## src/rtl/ffd_linha_atraso.sv

```systemverilog
// Enable-gated delay line: DEPTH stages of WIDTH-bit words with valid bits,
// a run-time selectable tap and a count of valid words in flight.
module ffd_linha_atraso #(
  parameter  int WIDTH = 8,
  parameter  int DEPTH = 4,
  localparam int AW    = $clog2(DEPTH + 1)
) (
  input  logic             clk,
  input  logic             rst,
  input  logic             habilita,
  input  logic             limpa,
  input  logic [WIDTH-1:0] dados,
  input  logic             dados_validos,
  input  logic [AW-1:0]    atraso,
  output logic [WIDTH-1:0] saida,
  output logic             saida_valida,
  output logic [AW-1:0]    ocupacao
);

  localparam logic [AW-1:0] DEPTH_AW = AW'(DEPTH);

  logic [WIDTH-1:0] estagio_r [DEPTH];
  logic [DEPTH-1:0] valido_r;
  logic [AW-1:0]    ocupacao_r;
  logic [AW-1:0]    tap_s;
  logic [AW-1:0]    ocupacao_prox_s;

  // Shift register stages, valid bits and occupancy counter
  always_ff @(posedge clk or negedge rst) begin
    if (!rst) begin
      for (int k = 0; k < DEPTH; k++) begin
        estagio_r[k] <= '0;
      end
      valido_r   <= '0;
      ocupacao_r <= '0;
    end else if (limpa) begin
      for (int k = 0; k < DEPTH; k++) begin
        estagio_r[k] <= '0;
      end
      valido_r   <= '0;
      ocupacao_r <= '0;
    end else if (habilita) begin
      estagio_r[0] <= dados;
      valido_r[0]  <= dados_validos;
      for (int k = 1; k < DEPTH; k++) begin
        estagio_r[k] <= estagio_r[k-1];
        valido_r[k]  <= valido_r[k-1];
      end
      ocupacao_r <= ocupacao_prox_s;
    end else begin
      ocupacao_r <= ocupacao_r;
    end
  end

  // Word entering and word leaving on the same edge cancel out
  always_comb begin
    ocupacao_prox_s = ocupacao_r + AW'(dados_validos) - AW'(valido_r[DEPTH-1]);
  end

  // Clamp the requested delay into 1..DEPTH and convert to a stage index
  always_comb begin
    tap_s = '0;
    if (atraso == {AW{1'b0}}) begin
      tap_s = '0;
    end else if (atraso > DEPTH_AW) begin
      tap_s = DEPTH_AW - AW'(1);
    end else begin
      tap_s = atraso - AW'(1);
    end
  end

  // Tap mux, written as a compare loop so the index width never exceeds the array
  always_comb begin
    saida        = '0;
    saida_valida = 1'b0;
    for (int k = 0; k < DEPTH; k++) begin
      if (tap_s == AW'(k)) begin
        saida        = estagio_r[k];
        saida_valida = valido_r[k];
      end else begin
        saida        = saida;
        saida_valida = saida_valida;
      end
    end
  end

  assign ocupacao = ocupacao_r;

endmodule

```

## config.mk

```make
export PLATFORM = asap7
export DESIGN_NAME = ffd_linha_atraso
export DESIGN_NICKNAME = d
export VERILOG_FILES = /design/src/rtl/ffd_linha_atraso.sv
export SDC_FILE = /design/constraint.sdc
export NUM_CORES = 1
export LEC_CHECK = 0
export BUFFER_PORTS_ARGS = -buffer_cell BUFx2_ASAP7_75t_R
export CORE_ASPECT_RATIO = 0.8
export CORE_MARGIN = 1.2
export CORE_UTILIZATION = 53
export CORNER = TC
export DETAILED_ROUTE_END_ITERATION = 8
export PLACE_DENSITY = 0.85
export SYNTH_ARGS = -nofsm -noshare
export SYNTH_HDL_FRONTEND = slang
export SYNTH_SLANG_ARGS = --single-unit
```

## constraint.sdc

```tcl
# times in ps, capacitances in fF
create_clock -name clk -period 250 [get_ports clk]
set_input_delay 37.5 -clock clk [delete_from_list [all_inputs] [get_ports clk]]
set_output_delay 37.5 -clock clk [all_outputs]
set_load 3 [all_outputs]
```

* Yosys cells after proc, flatten, opt, wreduce, memory -nomap -nowiden
Index checks and enable logic that the tools add are counted.
** Operators by class
- Add/sub/neg operators :: 3
- Multipliers :: 0
- Div/mod/pow operators :: 0
- Magnitude comparators :: 1
- Equal/unequal tests :: 3
- Shifts and indexed selects :: 0
- Multiplexer cells :: 16
- Bitwise gates (word level) :: 0
- Reductions and logical operators :: 3
** Operators by type and width (number)
- $mux 32 :: 2
- $mux 8 :: 4
- $mux 3 :: 4
- $mux 4 :: 2
- $eq 3x2->1 const B :: 2
- $logic_not 3->1 :: 2
- $mux 1 :: 4
- $add 3x1->3 :: 1
- $eq 3x1->1 const B :: 1
- $gt 3x3->1 const B :: 1
- $sub 3x1->3 :: 1
- $sub 3x1->3 const B :: 1
- $reduce_bool 2->1 :: 1
** Word-level totals
- Register bits after elaboration :: 39
- Latch bits :: 0
- Bits in writable memories :: 0
- Memory bits (read-only) :: 0
- Input port bits :: 16
- Output and inout bits :: 12
- Memories kept :: 0

* Depth between registers and ports, before layout
Gate-level depths: netlist of run 1.
- Word-level depth :: 8
- Gate-level depth with buffers :: 6
- Mapped depth without buffers :: 6

* Worst setup path after synthesis of run 1
OpenSTA, ideal clock, no wires.
- Kind :: register to register
- Start :: register ocupacao_r[0], in the netlist ocupacao[0]
- End :: register ocupacao_r[2], in the netlist ocupacao[2]
- Arrival time :: 230.6 ps
- Slack :: 0.6 ps
- Stages on the path, launching flop included :: 7
- Clock period less this slack :: 249.4 ps
- Cell sequence :: DFFASRHQNx1 XOR2x2 AND2x2 FAx1 XNOR2x2 AND3x1 OA21x2
** Between the ends
- Longest elaborated chain between the ends :: 4
** Ends and longest elaborated chain
- from (decl) :: RTL line 24 : logic [AW-1:0] ocupacao_r;
- from (signal assigned) :: RTL line 49 : ocupacao_r <= ocupacao_prox_s;
- from (signal assigned) :: RTL line 51 : ocupacao_r <= ocupacao_r;
- $add 3x1->3 :: RTL line 57 : ocupacao_prox_s = ocupacao_r + AW'(dados_validos) - AW'(valido_r[DEPTH-1]);
- $sub 3x1->3 :: RTL line 57
- $mux 3 :: RTL line 42 : end else if (habilita) begin
- $mux 3 :: RTL line 36 : end else if (limpa) begin
No other way between the ends. The select of a mux whose other input is x is not followed.
A chain may end at the register's enable or synchronous reset.

* Worst setup path in the final report of run 1
- Start :: register estagio_r[8] in the netlist's numbering
- End :: output saida[0]
** Between the ends
- Longest elaborated chain between the ends :: 2
** Ends and longest elaborated chain
- from (decl) :: RTL line 22 : logic [WIDTH-1:0] estagio_r [DEPTH];
- from (signal, indexed assignment) :: RTL line 46 : estagio_r[k] <= estagio_r[k-1];
- $mux 8 (2 in series) :: RTL line 77 : if (tap_s == AW'(k)) begin
- to (decl) :: RTL line 15 : output logic [WIDTH-1:0] saida,
No other way between the ends.

==> results.md, run 1 <==
- Run status: complete, but fails checks
- Failing checks: negative setup slack
- Leak Pwr: 25.4 nW
- Yosys cell types: 26
- Core area: 58.7 sq um
- Ant diodes: 0
- Die Ht: 9.39 um
- Root Buffer Master: BUFx2
- HPWL after DPL: 365 um
- Final setup viols: 7
- Minimum clock period after layout: 260 ps
- P per Cell Area: 9280 nW/um^2
- Clock transition at path regs: 41 ps
- Critical Path RT: 213 ps
- Largest cells by area after synthesis: DFFASRHQNx1, OA211x2, NAND2x1
- Clock Skews: 5.81 ps
- Data arrival time of the critical path: 222 ps
- CP endpoint kind: primary output
- Commonest non-fill, non-tap cell in the layout: NAND2x1
- Clk buf depth: 2
- Initial drt markers: 101
- Sequential share of the synthesized area: 0.457
- CTS tree: done
- Die span in x: 11.1 um
- Cells after Synth: 208
- Syn-to-layout area delta: 19.5%
- Critical path class: flop to primary output
- GPL Wtd Cong: 0.528
- Avg Cell Area, Syn: 0.156 sq um
- End-of-flow core utilization: 0.659
- Worst Max-Slew Pin Slew: 186 ps
- Vias: 2158
- Unrepaired setup endpoints after global routing: true
- Highest clock rate: 3.85 GHz
- Dominant cell type by area after synthesis: DFFASRHQNx1
- Most frequent cells in the layout: NAND2x1, OA211x2, DFFASRHQNx1, TIEHIx1
- Total number of yosys warnings: 1
- Dpl cells: 315
- Maxcap violations: 0
- # IOs: 28
- CTS Sinks: 39
- Die ar.: 105 sq um
- Largest net degree at the start of global routing: 40
- Later-pin clock latency in the skew report: 55 ps
- Placement Rows: 25
- Grt total ovfl: 0
- DR DRC count: 0
- Peak VDD IR: 2530 uV
- Hold Slack: 4.62 ps
- H-tree depth: 2
- Cell Count, Final, Fillers Out: 336
- Nets@finish: 302
- Setup crit start kind: flop
- Cell Area, Synth: 32.4 sq um
- WL final: 556 um
- Final hold viol count: 0
- Total GRT Usage: 0.0674
- FF+latch count, synth: 39
- Num CTS Buffers: 5
- Share of cells above drive strength 1: 0.413
- Starting density of the core: 0.552
- Worst Path Max Fanout: 2
- Vias per std cell: 6.42
- Wire length per cell: 1.65 um
- Min-Delay Path Class: input port to async pin
- Max-slew violations: 0
- Slew HR: 0.418
- Quantity of I/O buffers inserted on ports: 27
- Tcrit/Tclk final: 1.04
- DRT Pass-1 Iters: 4
- ANT nets after route: 0
- Vias in the first global route: 1903
- Final worst slack: -9.62 ps
- First-pass GRT wire length: 900 um
- Yosys top cell area share: 0.457
-- critical path, stage by stage (launching register included) --
cell and delay [ps]:
DFFASRHQNx1 76, NAND2x2 10, OA211x2 35, OA21x2 27
BUFx6f 19
-- per-layer routing --
| layer | GRT usage | vias up | wire, um | share of wire |
|---|---|---|---|---|
| M7 | 0 | - | 0 | 0 |
| M6 | 0 | 0 | 0 | 0 |
| M5 | 0.0193 | 0 | 15 | 0.027 |
| M4 | 0.0242 | 18 | 55 | 0.099 |
| M3 | 0.122 | 142 | 263 | 0.47 |
| M2 | 0.165 | 1181 | 222 | 0.40 |
| M1 | - | 817 | - | - |
-- cell families after synthesis --
family	synth area share
AOI/OAI and AO/OA	0.244
xor gates and xnor gates	0.0149
adders and majority gates	0.00630
buffers and inverters	0.105
DFF	0.457
other	0.00135
and+or+nand+nor	0.171
-- repair_timing --
| item | CTS | global route |
|---|---|---|
| endpoints found under the setup margin | 10 | 11 |
| gates resized for setup | 17 | 1 |
| hold buffers | 0 | 0 |
| setup buffers | 10 | 3 |
| pin swaps | 18 | 3 |
-- synthesized netlist by cell type --
library cell and count:
BUFx2 6, DFFASRHQNx1 39, XOR2x2 1, AND2x4 1, AOI21x1 2, AND2x2 1
XNOR2x2 2, OA22x2 1, FAx1 1, BUFx12f 3, AO221x2 4, OAI21x1 2
BUFx6f 6, INVx1 23, INVx3 1, OA211x2 39, NAND2x1 42, TIEHIx1 1
OA21x2 5, BUFx3 1, AO31x2 5, NOR2x1 14, INVx8 1, NAND2x2 1
AO221x1 3, AND3x1 3
-- metrics by stage --
step,total power [mW],setup slack [ps],instance area [sq um],setup TNS [ps]
after floorplan,0.229,0.583,34.0,0
after global placement,0.243,7.52,36.2,0
after detailed placement,0.245,3.06,36.2,0
after CTS,0.359,-10.9,38.4,-46.0
after global routing,0.373,-18.4,38.7,-117
final,0.359,-9.62,38.7,-39.1
-- cell type report --
| class | count | area [sq um] |
|---|---|---|
| repair buffers | 48 | 4.58 |
| clock buffers | 6 | 0.569 |
| clock inverters | 2 | 0.175 |
| inverters | 25 | 1.22 |
| multi-input cells | 127 | 14.2 |
| tie cells | 39 | 1.71 |
| well taps | 50 | 1.46 |
| flip-flops and latches | 39 | 14.8 |
| fillers | 290 | 20.0 |
-- final timing paths --
| check | cells after the start | from | to | slack [ps] |
|---|---|---|---|---|
| hold / removal | 1 | rst | estagio_r[12] | 5 |
| max in group asynchronous | 1 | rst | estagio_r[14] | 197 |
| setup reg to reg | 6 | valido_r[3] | ocupacao[2] | 3 |
| min in group clk | 2 | dados[5] | estagio_r[29] | 5 |
| setup / recovery | 4 | estagio_r[8] | saida[0] | -10 |
| hold reg to reg | 2 | valido_r[1] | valido_r[2] | 78 |
-- state kept, by name, indices dropped and copies added (netlist names) --
| register | cells |
|---|---|
| valido_r | 4 |
| ocupacao | 3 |
| estagio_r | 32 |
-- report_power, final --
part	total, mW	internal (mW)	switching [mW]
sequential	0.148	0.138	0.0100
clock	0.106	0.0410	0.0651
combinational	0.105	0.0519	0.0533
total	0.359	0.231	0.128
Note: power is estimated with default switching activity, not from simulation.
==> run 2: changes to the inputs <==
PLACE_DENSITY = not set   (was 0.85)
PLACE_DENSITY_LB_ADDON = 0.25   (was not set)
==> results.md, run 2 (synthesis results as in run 1) <==
- Max-slew violations: 0
- Leak Pwr: 25.1 nW
- Die Ht: 9.39 um
- Maxcap violations: 0
- CTS Sinks: 39
- Ant diodes: 0
- Register area: 14.8 sq um
- # hold bufs at CTS: 0
- Minimum clock period after layout: 255 ps
- Initial drt markers: 52
- Share of cells above drive strength 1: 0.408
- Register-to-Register Setup Slack: 3 ps
- CTS tree: done
- WL final: 547 um
- HPWL after DPL: 360 um
- Data arrival time of the critical path: 217 ps
- Vias per std cell: 6.36
- Final hold viol count: 0
- First-pass GRT wire length: 906 um
- Later-pin clock latency in the skew report: 53 ps
- Quantity of I/O buffers inserted on ports: 27
- Post-route cell area: 38.5 sq um
- Multi-input combinational cell area: 14.2 sq um
- P per Cell Area: 9260 nW/um^2
- Grt total ovfl: 0
- RR Startpoint: valido_r[3]
- Final setup viols: 7
- FILL cells: 324
- Commonest non-fill, non-tap cell in the layout: NAND2x1
- # IOs: 28
- Tcrit/Tclk final: 1.02
- H-tree depth: 2
- Hold Path Stages: 2
- Largest net degree at the start of global routing: 41
- Placement Rows: 25
- Worst Path Max Fanout: 2
- Critical path class: flop to primary output
- Clk buf depth: 2
- Hold path startpoint: dados[6]
- CP endpoint kind: primary output
- Tot Pwr: 356 uW
- Total GRT Usage: 0.0679
- Core area: 58.7 sq um
- Die span in x: 11.1 um
- GPL Wtd Cong: 0.502
- Final worst slack: -4.82 ps
- Syn-to-layout area delta: 18.9%
- Critical Path RT: 213 ps
- Max reg flops: 32
- Most frequent cells in the layout: NAND2x1, OA211x2, DFFASRHQNx1, TIEHIx1, BUFx2
- Unrepaired setup endpoints after global routing: true
- R2R depth: 6
- Largest Register: estagio_r
- Worst Max-Slew Pin Slew: 170 ps
- Run status: complete, but fails checks
- Failing checks: negative setup slack
- Clock Skews: 5.00 ps
- Nets@finish: 300
- Hold endpoint: estagio_r[30]
- Slew HR: 0.470
- Starting density of the core: 0.552
- Vias in the first global route: 1974
- ANT nets after route: 0
- Highest clock rate: 3.92 GHz
- Die ar.: 105 sq um
- Clock transition at path regs: 36 ps
- Num CTS Buffers: 5
- Min-Delay Path Class: input port to flop
- Wire length per cell: 1.64 um
- RR Endpoint: ocupacao[2]
- DRT Pass-1 Iters: 3
- Setup crit start kind: flop
- Vias: 2125
- Root Buffer Master: BUFx2
- DP Area: 36.3 sq um
- DR DRC count: 0
- Peak VDD IR: 3310 uV
## run 2: cell count changes in the layout (fill, tap and decap cells not counted)
cell   previous run  this run
BUFx3            19        17
BUFx2            23        25
INVx4             2         0
## run 2: worst max path at each step
| stage | start | endpoint | slack, ps | cells past startpoint |
|---|---|---|---|---|
| 2_1_floorplan | ocupacao[0] | ocupacao[2] | 0.6 | 6 |
| 3_3_place_gp | valido_r[3] | ocupacao[2] | 8 | 6 |
| 5_1_grt | estagio_r[25] | saida[1] | -16 | 4 |
| 4_1_cts | estagio_r[29] | saida[5] | -5 | 4 |
| 6_report | estagio_r[25] | saida[1] | -5 | 4 |
| 3_5_place_dp | valido_r[3] | ocupacao[2] | 5 | 6 |
## run 2: metal layers
| layer | global-route usage | up-vias | routed length, um |
|---|---|---|---|
| M3 | 0.127 | 119 | 254 |
| M1 | - | 813 | - |
| M7 | 0 | - | 0 |
| M2 | 0.159 | 1173 | 222 |
| M5 | 0.0246 | 0 | 21 |
| M6 | 0 | 0 | 0 |
| M4 | 0.0223 | 20 | 48 |
## run 2: per-stage QoR
step	std cells	setup TNS (ps)	hold WS, ps	setup slack (ps)	util
2_1_floorplan	246	0	16.3	0.583	-
4_1_cts	333	-21.0	7.61	-4.93	0.653
5_1_grt	334	-100	4.57	-15.9	0.656
6_report	334	-15.3	8.86	-4.82	0.656
3_5_place_dp	317	0	72.8	4.75	0.619
3_3_place_gp	317	0	72.6	7.57	0.619
## run 2: layout make-up
class / count / area share
tie cells: 39 / 0.0443
repair buffers: 46 / 0.114
well taps: 50 / 0.0379
inverters: 25 / 0.0318
multi-input cells: 127 / 0.369
flip-flops and latches: 39 / 0.384
clock buffers: 8 / 0.0186
## run 2: worst max-delay path, stage by stage (launching register included)
cell	delay (ps)
DFFASRHQNx1	75
NOR2x1	17
AO31x2	26
AO221x2	29
BUFx6f	18
## run 2: repair_timing
| item | CTS | global route |
|---|---|---|
| setup buffers | 8 | 1 |
| setup endpoints to repair | 9 | 10 |
| gates resized for setup | 17 | 1 |
| pin swaps | 14 | 2 |
## run 2: where the power goes
part	switching [mW]	internal (mW)	leakage (nW)
combinational	0.0527	0.0512	18.2
clock	0.0594	0.0449	0.784
sequential	0.0100	0.138	6.11
==> run 3: changes to the inputs <==
CORE_MARGIN = 1   (was 1.2)
SLEW_MARGIN = 20   (was not set)
==> results.md, run 3 (synthesis results as in run 1) <==
- CTS tree: done
- Die span in x: 10.7 um
- Clock transition at path regs: 40 ps
- Combinational fraction of design power: 0.304
- Highest clock rate: 3.84 GHz
- Die Ht: 8.99 um
- Pre-CTS setup slack: 3.31 ps
- Run status: complete, but fails checks
- Vias in the first global route: 2063
- Die ar.: 96.6 sq um
- Unrepaired setup endpoints after global routing: true
- First-pass GRT wire length: 920 um
- ANT nets after route: 0
- Wire length per cell: 1.65 um
- Hold endpoint: estagio_r[27]
- Commonest non-fill, non-tap cell in the layout: NAND2x1
- Starting density of the core: 0.552
- Total GRT Usage: 0.0757
- Clock share of power: 0.266
- DRT Pass-1 Iters: 4
- Clk buf depth: 2
- RR Startpoint: valido_r[3]
- Internal power: 215 uW
- Critical path class: flop to primary output
- Clock Skews: 5.50 ps
- Maxcap violations: 0
- # IOs: 28
- Leak Pwr: 24.9 nW
- Final worst slack: -10.4 ps
- Placement Rows: 25
- Final hold viol count: 0
- P per Cell Area: 8960 nW/um^2
- Setup crit start kind: flop
- Peak VDD IR: 2710 uV
- CTS Sinks: 39
- Initial drt markers: 88
- Slew HR: 0.461
- Critical Path RT: 213 ps
- Largest Register: estagio_r
- Worst Max-Slew Pin Slew: 172 ps
- GPL Wtd Cong: 0.504
- Final setup viols: 9
- WL final: 554 um
- Register-to-Register Setup Slack: 6 ps
- Later-pin clock latency in the skew report: 55 ps
- Syn-to-layout area delta: 18.4%
- Hold path startpoint: dados[3]
- RR Endpoint: ocupacao[2]
- Max-slew violations: 0
- Flop pwr share: 0.430
- Num CTS Buffers: 5
- Nets@finish: 301
- Worst Path Max Fanout: 2
- CP endpoint kind: primary output
- Hold Path Stages: 2
- H-tree depth: 2
- # hold bufs at CTS: 0
- Grt total ovfl: 0
- Min-Delay Path Class: input port to flop
- Root Buffer Master: BUFx2
- P_sw: 129 uW
- Minimum clock period after layout: 260 ps
- Vias: 2180
- Max reg flops: 32
- Hold Slack: 5.50 ps
- Tcrit/Tclk final: 1.04
- Ant diodes: 0
- Sw Share: 0.375
- Largest net degree at the start of global routing: 40
- HPWL after DPL: 372 um
- DR DRC count: 0
- Core area: 58.7 sq um
- Failing checks: negative setup slack
- Vias per std cell: 6.51
- Share of cells above drive strength 1: 0.411
- Most frequent cells in the layout: NAND2x1, OA211x2, DFFASRHQNx1, TIEHIx1
- Quantity of I/O buffers inserted on ports: 27
- R2R depth: 6
- Data arrival time of the critical path: 223 ps
run 3: changes by cell type in the layout (fill, tap and decap cells not counted):
cell	before	now
BUFx3	17	20
BUFx2	25	23
BUFx6f	11	9
INVx3	1	3
BUFx10	1	0
INVx4	0	1
run 3: how the worst max path moves through the flow:
stage          cells past startpoint           to  slack (ps)          start
2_1_floorplan                      6  ocupacao[2]         0.6    ocupacao[0]
3_3_place_gp                       6  ocupacao[2]           8    valido_r[3]
3_5_place_dp                       6  ocupacao[2]           3    valido_r[3]
4_1_cts                            4     saida[4]         -10  estagio_r[28]
5_1_grt                            4     saida[4]         -19  estagio_r[28]
6_report                           4     saida[4]         -10  estagio_r[28]
run 3: cell type report:
class | instances | area [sq um]
multi-input cells | 127 | 14.2
inverters | 25 | 1.22
clock inverters | 3 | 0.233
clock buffers | 5 | 0.365
fillers | 315 | 20.3
well taps | 50 | 1.46
repair buffers | 47 | 4.37
tie cells | 39 | 1.71
flip-flops and latches | 39 | 14.8
run 3: power groups by stage:
stage                     Combinational (mW)  Clock, mW  Sequential [mW]
after floorplan                       0.0758          0            0.153
after global placement                0.0914          0            0.153
after detailed placement              0.0924          0            0.153
after CTS                              0.103     0.0924            0.148
after global routing                   0.110     0.0972            0.148
final                                  0.104     0.0915            0.148
run 3: per-stage QoR:
stage / util / cell area [sq um] / instances / power, mW / TNS (ps)
2_1_floorplan: - / 34.0 / 246 / 0.229 / 0
3_3_place_gp: 0.619 / 36.3 / 318 / 0.245 / 0
3_5_place_dp: 0.619 / 36.3 / 318 / 0.246 / 0
4_1_cts: 0.651 / 38.2 / 334 / 0.343 / -71.4
5_1_grt: 0.653 / 38.3 / 335 / 0.355 / -134
6_report: 0.653 / 38.3 / 335 / 0.344 / -69.6
run 3: repair_timing:
item | CTS | global route
pin swaps | 6 | 3
resized for setup | 17 | 1
setup buffers | 8 | 1
endpoints found under the setup margin | 10 | 10
run 3: metal layers:
layer	GRT usage	up-vias	routed length (um)
M6	0	0	0
M2	0.178	1203	219
M7	0	-	0
M1	-	815	-
M3	0.147	144	263
M4	0.0258	18	56
M5	0.0203	0	15
run 3: critical path, cell delays in order (launching register included):
cell	delay, ps
DFFASRHQNx1	72
NOR2x1	18
AO31x2	24
AO221x2	34
BUFx6f	19
